### src/rtl/cdu_pkg.sv
// Shared types and helpers for the CDU read counter bank.
package cdu_pkg;

    typedef enum logic {
        IDLE,
        OFFER
    } cdu_state_e;

    localparam logic DIR_PLUS  = 1'b0;
    localparam logic DIR_MINUS = 1'b1;

    // Backlog range is symmetric, so the most negative code is never used.
    function automatic int pend_limit(input int pend_w);
        return (1 << (pend_w - 1)) - 1;
    endfunction

    function automatic int ch_width(input int nch);
        return (nch > 1) ? $clog2(nch) : 1;
    endfunction

endpackage

### src/rtl/cdu_rr_arbiter.sv
// Combinational round-robin pick: first requester after last_grant_i, wrapping modulo NCH.
module cdu_rr_arbiter
    import cdu_pkg::*;
#(
    parameter int NCH  = 5,
    parameter int CH_W = 3
) (
    input  logic [NCH-1:0]  req_i,
    input  logic [CH_W-1:0] last_grant_i,
    output logic [CH_W-1:0] grant_o,
    output logic            any_req_o
);

    logic [CH_W-1:0] idx;

    always_comb begin
        grant_o   = '0;
        any_req_o = 1'b0;
        idx       = '0;
        for (int i = 1; i <= NCH; i++) begin
            if (int'(last_grant_i) + i >= NCH) begin
                idx = CH_W'(int'(last_grant_i) + i - NCH);
            end else begin
                idx = CH_W'(int'(last_grant_i) + i);
            end
            if (!any_req_o && req_i[idx]) begin
                any_req_o = 1'b1;
                grant_o   = idx;
            end
        end
    end

endmodule

### src/rtl/cdu_read_counter_bank.sv
// Multi-channel CDU read counter: wrap-around angles, signed report backlogs and a
// round-robin valid/ready pulse link draining the backlogs one count at a time.
module cdu_read_counter_bank
    import cdu_pkg::*;
#(
    parameter int NCH    = 5,
    parameter int WIDTH  = 16,
    parameter int PEND_W = 4,
    localparam int CH_W  = ch_width(NCH)
) (
    input  logic                 CLOCKH,
    input  logic                 rst_n,
    input  logic [NCH-1:0]       up,
    input  logic [NCH-1:0]       dn,
    input  logic [NCH-1:0]       zero,
    output logic [NCH*WIDTH-1:0] angle,
    output logic                 out_valid,
    output logic [CH_W-1:0]      out_ch,
    output logic                 out_dir,
    input  logic                 out_ready,
    output logic [NCH-1:0]       ovf,
    input  logic [NCH-1:0]       clr_ovf
);

    localparam int LIM = pend_limit(PEND_W);
    localparam int SW  = PEND_W + 2;
    localparam logic signed [SW-1:0] LIM_P = SW'(LIM);
    localparam logic signed [SW-1:0] LIM_N = SW'(-LIM);

    cdu_state_e      state_q, state_d;
    logic [CH_W-1:0] ch_q, ch_d;
    logic [CH_W-1:0] last_q, last_d;
    logic            dir_q, dir_d;
    logic [CH_W-1:0] grant;
    logic            any_req;
    logic            accept;
    logic [NCH-1:0]  req;
    logic [NCH-1:0]  pend_neg;

    // A zero on the offered channel overrides acceptance and withdraws the offer.
    assign accept = (state_q == OFFER) && out_ready && !zero[ch_q];

    for (genvar c = 0; c < NCH; c++) begin : g_ch
        logic [WIDTH-1:0]         ang_q, ang_d;
        logic signed [PEND_W-1:0] pend_q, pend_d;
        logic                     ovf_q, ovf_d;
        logic signed [SW-1:0]     delta;
        logic signed [SW-1:0]     sum;
        logic                     sat;

        always_comb begin
            delta = '0;
            ang_d = ang_q;
            if (up[c] && !dn[c]) begin
                delta = delta + SW'(1);
                ang_d = ang_q + WIDTH'(1);
            end else if (dn[c] && !up[c]) begin
                delta = delta - SW'(1);
                ang_d = ang_q - WIDTH'(1);
            end
            // Acceptance is summed with the same-cycle increment before clamping.
            if (accept && (ch_q == CH_W'(c))) begin
                delta = (dir_q == DIR_PLUS) ? delta - SW'(1) : delta + SW'(1);
            end
            sum    = SW'(pend_q) + delta;
            sat    = 1'b0;
            pend_d = PEND_W'(sum);
            if (sum > LIM_P) begin
                pend_d = PEND_W'(LIM_P);
                sat    = 1'b1;
            end else if (sum < LIM_N) begin
                pend_d = PEND_W'(LIM_N);
                sat    = 1'b1;
            end
            if (zero[c]) begin
                ang_d  = '0;
                pend_d = '0;
                sat    = 1'b0;
            end
            ovf_d = sat ? 1'b1 : (clr_ovf[c] ? 1'b0 : ovf_q);
        end

        always_ff @(posedge CLOCKH or negedge rst_n) begin
            if (!rst_n) begin
                ang_q  <= '0;
                pend_q <= '0;
                ovf_q  <= 1'b0;
            end else begin
                ang_q  <= ang_d;
                pend_q <= pend_d;
                ovf_q  <= ovf_d;
            end
        end

        assign angle[c*WIDTH +: WIDTH] = ang_q;
        assign ovf[c]      = ovf_q;
        assign req[c]      = (pend_q != '0) && !zero[c];
        assign pend_neg[c] = pend_q[PEND_W-1];
    end

    cdu_rr_arbiter #(
        .NCH  (NCH),
        .CH_W (CH_W)
    ) u_arb (
        .req_i        (req),
        .last_grant_i (last_q),
        .grant_o      (grant),
        .any_req_o    (any_req)
    );

    always_comb begin
        state_d = state_q;
        ch_d    = ch_q;
        dir_d   = dir_q;
        last_d  = last_q;
        case (state_q)
            IDLE: begin
                if (any_req) begin
                    ch_d    = grant;
                    dir_d   = pend_neg[grant] ? DIR_MINUS : DIR_PLUS;
                    state_d = OFFER;
                end
            end
            OFFER: begin
                if (zero[ch_q]) begin
                    state_d = IDLE;
                end else if (out_ready) begin
                    last_d  = ch_q;
                    state_d = IDLE;
                end
            end
            default: state_d = IDLE;
        endcase
    end

    always_ff @(posedge CLOCKH or negedge rst_n) begin
        if (!rst_n) begin
            state_q <= IDLE;
            ch_q    <= '0;
            dir_q   <= DIR_PLUS;
            last_q  <= CH_W'(NCH - 1);
        end else begin
            state_q <= state_d;
            ch_q    <= ch_d;
            dir_q   <= dir_d;
            last_q  <= last_d;
        end
    end

    assign out_valid = (state_q == OFFER);
    assign out_ch    = ch_q;
    assign out_dir   = dir_q;

endmodule

### config.mk
export PLATFORM = ihp-sg13g2
export DESIGN_NAME = cdu_read_counter_bank
export DESIGN_NICKNAME = d
export VERILOG_FILES = /design/src/rtl/cdu_pkg.sv /design/src/rtl/cdu_rr_arbiter.sv /design/src/rtl/cdu_read_counter_bank.sv
export SDC_FILE = /design/constraint.sdc
export NUM_CORES = 1
export LEC_CHECK = 0
export BUFFER_PORTS_ARGS = -buffer_cell sg13g2_buf_2
export CAP_MARGIN = 15
export CELL_PAD_IN_SITES_DETAIL_PLACEMENT = 0
export CELL_PAD_IN_SITES_GLOBAL_PLACEMENT = 1
export CORE_AREA = 18 18 199 202
export DETAILED_ROUTE_END_ITERATION = 12
export DIE_AREA = 0 0 217 220
export GPL_ROUTABILITY_DRIVEN = 0
export PLACE_DENSITY = 0.84
export SLEW_MARGIN = 15
export SYNTH_ARGS = -nofsm -noshare
export SYNTH_HDL_FRONTEND = slang
export SYNTH_SLANG_ARGS = --single-unit
### constraint.sdc
create_clock -name CLOCKH -period 2.4 [get_ports CLOCKH]
set_input_delay 0.12 -clock CLOCKH [delete_from_list [all_inputs] [get_ports CLOCKH]]
set_output_delay 0.12 -clock CLOCKH [all_outputs]
set_load 0.005 [all_outputs]
==> results of run 1 <==
## sequential cells by signal, indices dropped and copies added, names as in the netlist
signal       count
g_ch.ang_q      80
out_valid        1
last_q           3
g_ch.ovf_q       5
g_ch.pend_q     20
out_dir          1
out_ch           3
## how the worst min path moves through the flow
stage                     from               end  slack (ns)
floorplan           clr_ovf[4]     g_ch[4].ovf_q        0.20
global placement    clr_ovf[4]     g_ch[4].ovf_q        0.26
detailed placement  clr_ovf[4]     g_ch[4].ovf_q        0.26
CTS                      rst_n  g_ch[4].ang_q[2]        0.02
global route             rst_n  g_ch[4].ang_q[2]        0.03
finish                   rst_n  g_ch[4].ang_q[2]        0.01
## cells in the mapped netlist, drive strengths merged
| cell | instances | area share (%) |
|---|---|---|
| xor2 | 47 | 4.5 |
| or2 | 22 | 1.3 |
| nor3 | 34 | 2.1 |
| inv | 27 | 0.97 |
| a21o | 16 | 1.3 |
| a21oi | 77 | 4.6 |
| nand4 | 9 | 0.65 |
| nor2b | 32 | 1.9 |
| nand3b | 10 | 0.84 |
| or4 | 8 | 0.77 |
| nor2 | 172 | 8.3 |
| and3 | 7 | 0.59 |
| mux4 | 1 | 0.25 |
| a221oi | 15 | 1.4 |
| and4 | 8 | 0.77 |
| nand2 | 68 | 3.3 |
| and2 | 32 | 1.9 |
| o21ai | 71 | 4.3 |
| mux2 | 28 | 3.4 |
| nor4 | 25 | 2.2 |
| or3 | 12 | 1.0 |
| a22oi | 32 | 2.3 |
| nand2b | 33 | 2.0 |
| dfrbpq | 113 | 37 |
| buf | 100 | 6.1 |
| xnor2 | 51 | 4.9 |
| nand3 | 30 | 1.8 |
## kinds of logic (layout without fill, tap and decap cells)
group | count (synthesis) | after routing
AND/OR/NAND/NOR | 502 | 502
AO/OA/AOI/OAI | 211 | 211
buffers and inverters | 127 | 292
flip-flops | 113 | 113
XOR/XNOR | 98 | 98
multiplexers | 29 | 29
## report_power, final
part | total, W | internal, W | switching (W)
clock | 0.00280 | 0.00199 | 0.000806
sequential | 0.00335 | 0.00306 | 0.000288
combinational | 0.00240 | 0.00111 | 0.00129
## per-stage QoR
step	hold WS, ns	cell area [um2]
3_5_place_dp	0.264	15800
4_1_cts	0.0179	17500
2_1_floorplan	0.201	15200
3_3_place_gp	0.260	15800
5_1_grt	0.0271	17500
6_report	0.0116	17500
## metal layers
metal / vias up / share of wire [%] / track usage, %
Metal4: 0 / 2.1 / 0.0653
Metal1: 4075 / - / -
Metal5: - / 0 / 0
Metal2: 3530 / 53 / 21.1
Metal3: 129 / 45 / 13.2
## area by class of cell
cell class                      count  area, um2
Clock buffer                       49       1500
Clock inverter                     15       81.6
Fill cell                        1885      15200
Inverter                           27        147
Multi-Input combinational cell    840       8540
Sequential cell                   113       5540
Timing Repair Buffer              201       1740
## timing repair
item                                   4_1_cts  5_1_grt
setup buffers                                0        0
endpoints found under the hold margin       10        0
hold buffers                                 8        0
==> qor.csv, run 1 <==
stage,metric,value,unit
logic_synthesis,synthesized flop and latch total,113,
clocking,CTS Buf Count,49,
sta,PnR worst setup slack,0.281,ns
sta,RSZ-0062 raised after global routing,false,
logic_synthesis,Yosys cell types,37,
logic_synthesis,compound-cell area share of the yosys netlist,13.9,%
min_path,Hold Crit Class,primary input to asynchronous set/reset pin,
route,post-route ant nets,0,
logic_synthesis,post-synthesis mux area share,3.63,%
die,die height,220,um
critical_path,worst reg2reg path startpoint,g_ch[2].pend_q[2],
clocking,Max Root-Sink Buffers,3,
power,worst IR drop on VDD,6.67,mV
sta,Achievable Freq,472,MHz
sta,Final period util,88.3,%
sta,setup total negative slack,0,ns
sta,relative slew slack,81.9,%
die,io pins,113,
die,initial core utilization,46.3,%
critical_path,CP dominant cell by count,nor4_2,
final_layout,ANT cells,0,
clocking,post_cts resized,0,
clocking,clk root buf,buf_8,
placed_design,Post-DP HPWL,22500,um
route,Routed Metal2 length,16000,um
placed_design,pre-CTS setup slack,0.285,ns
logic_synthesis,Yosys warnings,1,
sta,"Setup violations, final",0,
critical_path,endpoint class of the critical path,register,
route,Total Routed Length,30000,um
sta,max-fanout violation count,1,
die,die width,217,um
route,Metal3 routed WL,13400,um
logic_synthesis,"Cell Area, Synth",0.0152,mm2
final_layout,Non-Filler Instances,1245,
critical_path,reg2reg path depth,10,
final_layout,"leading cell type in the layout, fill and taps excluded",nor2_1,
critical_path,worst path required time,2.63,ns
critical_path,Top delay family on crit path,simple AND/OR/NAND/NOR gates,
critical_path,WS Path Type,register to register,
logic_synthesis,Gate Count Post-Synth,1080,
final_layout,Area growth syn-to-layout,15.8,%
route,post-route DRC violation count,0,
sta,Final Hold Fails,0,
route,routed wl Metal4,637,um
logic_synthesis,Mapped Avg Cell Area,14.0,um2
logic_synthesis,combinational family with the most area after synthesis,simple AND/OR/NAND/NOR gates,
die,Core Region,0.0327,mm2
power,Pwr Total,0.00854,W
logic_synthesis,XOR/XNOR share of the synthesized area,9.39,%
critical_path,worst-path cell with the longest stage delay,nor4_2,
critical_path,stages on the worst setup path,10,
power,Pwr per Cell Area,487,mW/mm2
outcome,failing checks,max-fanout violations,
final_layout,share of cells above drive strength 1,14.1,%
global_routing,largest net degree at the start of global routing,17,
global_routing,Total GRT Usage,8.37,%
critical_path,largest stage delay on the critical path,0.28,ns
placed_design,I/O Buffers,112,
critical_path,ordered list of cells on the worst path,nor4_2 > nor4_1 > nor4_2 > and2_2 > nor4_2 > or3_1 > a221oi_1 > mux2_2 > and2_1 > nor4_2,
sta,post-layout min period,2.12,ns
power,Leak,1050,nW
clocking,CTS tree,done,
global_routing,GRT overflow,0,
clocking,H-tree levels,5,
route,Avg Vias per Cell,6.21,
critical_path,crit start category,register,
global_routing,initial antenna violation count,0,
critical_path,reg-to-reg endpoint,out_dir,
global_routing,first-pass GRT wire length,48400,um
die,Rows,48,
critical_path,R2R setup slack,0.28,ns
sta,Worst Max-Slew Pin Slew,0.454,ns
critical_path,CP startpoint,g_ch[2].pend_q[2],
final_layout,fin util,53.6,%
logic_synthesis,Simple-Gate Fraction of Synth Area,29.4,%
job,Max-Cap Viols,0,
placed_design,Inst Count DP,1173,
final_layout,fin nets,1255,
global_routing,vias in the first global route,7739,
critical_path,Worst setup endpoint,out_dir,
logic_synthesis,register area share after synthesis,36.5,%
route,Iter 0 DRT Violations,410,
route,vias,7734,
die,n_taps,0,
clocking,Clock Sinks,113,
logic_synthesis,Post-Syn Nets,1103,
critical_path,crit-path max FO,8,
critical_path,CP Buf/Inv Count,0,
route,WL/cell,24.1,um
outcome,status,"finished, violations left",
clocking,Clock Latency Late Sink,0.37,ns
die,full die area,0.0477,mm2
critical_path,Worst Path Arrival,2.35,ns
final_layout,most frequent cells in the layout,"nor2_1, buf_2, dfrbpq_1, buf_1, a21oi_1",
route,DRT Pass-1 Iters,5,
clocking,clk slew on worst S/H paths,0.02,ns
sta,Pins Over Slew Limit,0,
sta,clock skew,0.00680,ns
Note: power is estimated with default switching activity, not from simulation.
==> inputs of run 2 (changes only) <==
--- a/config.mk
+++ b/config.mk
@@ -9,9 +9,9 @@
 export CAP_MARGIN = 15
 export CELL_PAD_IN_SITES_DETAIL_PLACEMENT = 0
 export CELL_PAD_IN_SITES_GLOBAL_PLACEMENT = 1
-export CORE_AREA = 18 18 199 202
+export CORE_AREA = 20 20 201 204
 export DETAILED_ROUTE_END_ITERATION = 12
-export DIE_AREA = 0 0 217 220
+export DIE_AREA = 0 0 221 224
 export GPL_ROUTABILITY_DRIVEN = 0
 export PLACE_DENSITY = 0.84
 export SLEW_MARGIN = 15
==> run 2 against run 1 <==
The run still ends with max-fanout violations unresolved. Non-clock buffer count grew 2. Sequential power is essentially flat. Design area about the same. Highest routed layer is now Metal5.
==> qor.csv, run 2 (synthesis results as in run 1) <==
stage,metric,value,unit,change
global_routing,first-pass GRT wire length,49400,um,was 48400 um
outcome,failing checks,max-fanout violations,,unchanged
placed_design,I/O Buffers,112,,unchanged
sta,Final period util,89.0,%,was 88.3%
critical_path,CP startpoint,g_ch[2].pend_q[2],,unchanged
route,post-route ant nets,0,,unchanged
critical_path,worst reg2reg path startpoint,g_ch[2].pend_q[2],,unchanged
sta,Worst Max-Slew Pin Slew,0.365,ns,was 0.454 ns
sta,clock skew,0.00463,ns,was 0.00680 ns
route,routed wl Metal4,871,um,was 637 um
die,Rows,47,,was 48
min_path,hold_sp,dn[0],,
final_layout,most flop-heavy register,g_ch.ang_q,,unchanged
sta,post-layout min period,2.14,ns,was 2.12 ns
die,die height,224,um,was 220 um
final_layout,ANT cells,0,,unchanged
sta,relative slew slack,85.5,%,was 81.9%
route,DRT Pass-1 Iters,4,,was 5
route,Total Routed Length,30600,um,was 30000 um
final_layout,Non-Filler Instances,1247,,was 1245
clocking,Max Root-Sink Buffers,3,,unchanged
sta,Achievable Freq,468,MHz,was 472 MHz
clocking,clk root buf,buf_8,,unchanged
final_layout,share of cells above drive strength 1,14.4,%,was 14.1%
die,n_taps,0,,unchanged
sta,"Setup violations, final",0,,unchanged
route,Metal3 routed WL,13400,um,about the same
critical_path,worst path required time,2.63,ns,about the same
clocking,Clock Sinks,113,,unchanged
die,die width,221,um,was 217 um
critical_path,crit-path max FO,8,,unchanged
clocking,post_cts resized,0,,unchanged
global_routing,GRT overflow,0,,unchanged
final_layout,"leading cell type in the layout, fill and taps excluded",nor2_1,,unchanged
global_routing,Total GRT Usage,8.25,%,was 8.37%
critical_path,Worst Path Arrival,2.37,ns,was 2.35 ns
clocking,CTS Buf Count,49,,unchanged
sta,Final Hold Fails,0,,unchanged
final_layout,fillcell total,1872,,was 1885
sta,max-fanout violation count,1,,unchanged
sta,PnR worst setup slack,0.263,ns,was 0.281 ns
placed_design,Inst Count DP,1176,,was 1173
global_routing,initial antenna violation count,0,,unchanged
die,full die area,0.0495,mm2,was 0.0477 mm2
clocking,Clock Latency Late Sink,0.36,ns,was 0.37 ns
global_routing,vias in the first global route,7700,,was 7739
die,io pins,113,,unchanged
clocking,clk slew on worst S/H paths,0.02,ns,about the same
final_layout,top flop regs,"g_ch.ang_q x80, g_ch.pend_q x20, g_ch.ovf_q x5",,unchanged
route,Avg Vias per Cell,6.25,,was 6.21
global_routing,largest net degree at the start of global routing,17,,unchanged
final_layout,max FFs per register,80,,unchanged
die,Core Region,0.0321,mm2,was 0.0327 mm2
final_layout,fin nets,1257,,was 1255
final_layout,Area growth syn-to-layout,15.9,%,was 15.8%
die,initial core utilization,47.3,%,was 46.3%
placed_design,pre-CTS setup slack,0.268,ns,was 0.285 ns
placed_design,Post-DP HPWL,23400,um,was 22500 um
power,Pwr Total,0.00857,W,was 0.00854 W
route,Routed Metal2 length,16300,um,was 16000 um
sta,setup total negative slack,0,ns,unchanged
power,Pwr per Cell Area,488,mW/mm2,was 487 mW/mm2
sta,Pins Over Slew Limit,0,,unchanged
route,WL/cell,24.5,um,was 24.1 um
critical_path,WS Path Type,register to register,,unchanged
route,Iter 0 DRT Violations,364,,was 410
final_layout,most frequent cells in the layout,"nor2_1, buf_2, dfrbpq_1, buf_1, a21oi_1",,unchanged
route,post-route DRC violation count,0,,unchanged
power,Leak,997,nW,was 1050 nW
min_path,Hold Crit Class,primary input to register,,was primary input to asynchronous set/reset pin
route,vias,7799,,was 7734
critical_path,crit start category,register,,unchanged
job,Max-Cap Viols,0,,unchanged
outcome,status,"finished, violations left",,unchanged
critical_path,endpoint class of the critical path,register,,unchanged
clocking,H-tree levels,5,,unchanged
sta,RSZ-0062 raised after global routing,false,,unchanged
clocking,CTS tree,done,,unchanged
power,worst IR drop on VDD,9.37,mV,was 6.67 mV
## run 2: changes by cell type in the layout (fill, tap and decap cells not counted)
cell,delta
buf_2,+3
dlygate4sd3_1,-1
## run 2: per-stage QoR
| step | hold WS (ns) | cell area, um2 | util, % |
|---|---|---|---|
| after floorplan | 0.201 | 15200 | - |
| after global placement | 0.262 | 15900 | 49.5 |
| after detailed placement | 0.264 | 15900 | 49.5 |
| final | 0.0600 | 17600 | 54.8 |
| after CTS | 0.0385 | 17600 | 54.8 |
| after global routing | 0.0541 | 17600 | 54.8 |
## run 2: power by group
part / total, W / switching [W] / internal, W
registers: 0.00336 / 0.000303 / 0.00306
logic: 0.00242 / 0.00131 / 0.00111
clock network: 0.00279 / 0.000800 / 0.00199
## run 2: final cells by class
type	instances	area (um2)	area share (%)
repair buffers	203	1750	9.96
flip-flops and latches	113	5540	31.5
multi-input cells	840	8540	48.6
clock inverters	15	81.6	0.465
clock buffers	49	1500	8.57
inverters	27	147	0.837
## run 2: final timing paths
kind / slack, ns / endpoint / cells after the start
max: 0.26 / out_dir / 10
min: 0.06 / g_ch[0].ang_q[15] / 4
max reg2reg: 0.26 / out_dir / 10
min reg2reg: 0.29 / g_ch[1].ovf_q / 2
max in group asynchronous: 1.32 / g_ch[4].ovf_q / 5
min in group asynchronous: 0.34 / g_ch[3].ang_q[10] / 2
## run 2: critical path, cell delays in order, from the launching register on
cell,delay [ns]
dfrbpq_1,0.24
nor4_2,0.29
nor4_1,0.13
nor4_2,0.25
and2_2,0.18
nor4_2,0.05
or3_1,0.14
a221oi_1,0.28
mux2_2,0.25
and2_1,0.09
nor4_2,0.12
## run 2: routing by layer
metal / part of all wire [%] / GRT usage, %
Metal5: 0.075 / 0
Metal4: 2.8 / 0.0700
Metal3: 44 / 12.9
Metal2: 53 / 20.9
## run 2: timing repair
item                                    4_1_cts  5_1_grt
endpoints found under the setup margin        0        0
hold endpoints to repair                      9        0
setup buffers                                 0        0
hold buffers                                  7        0
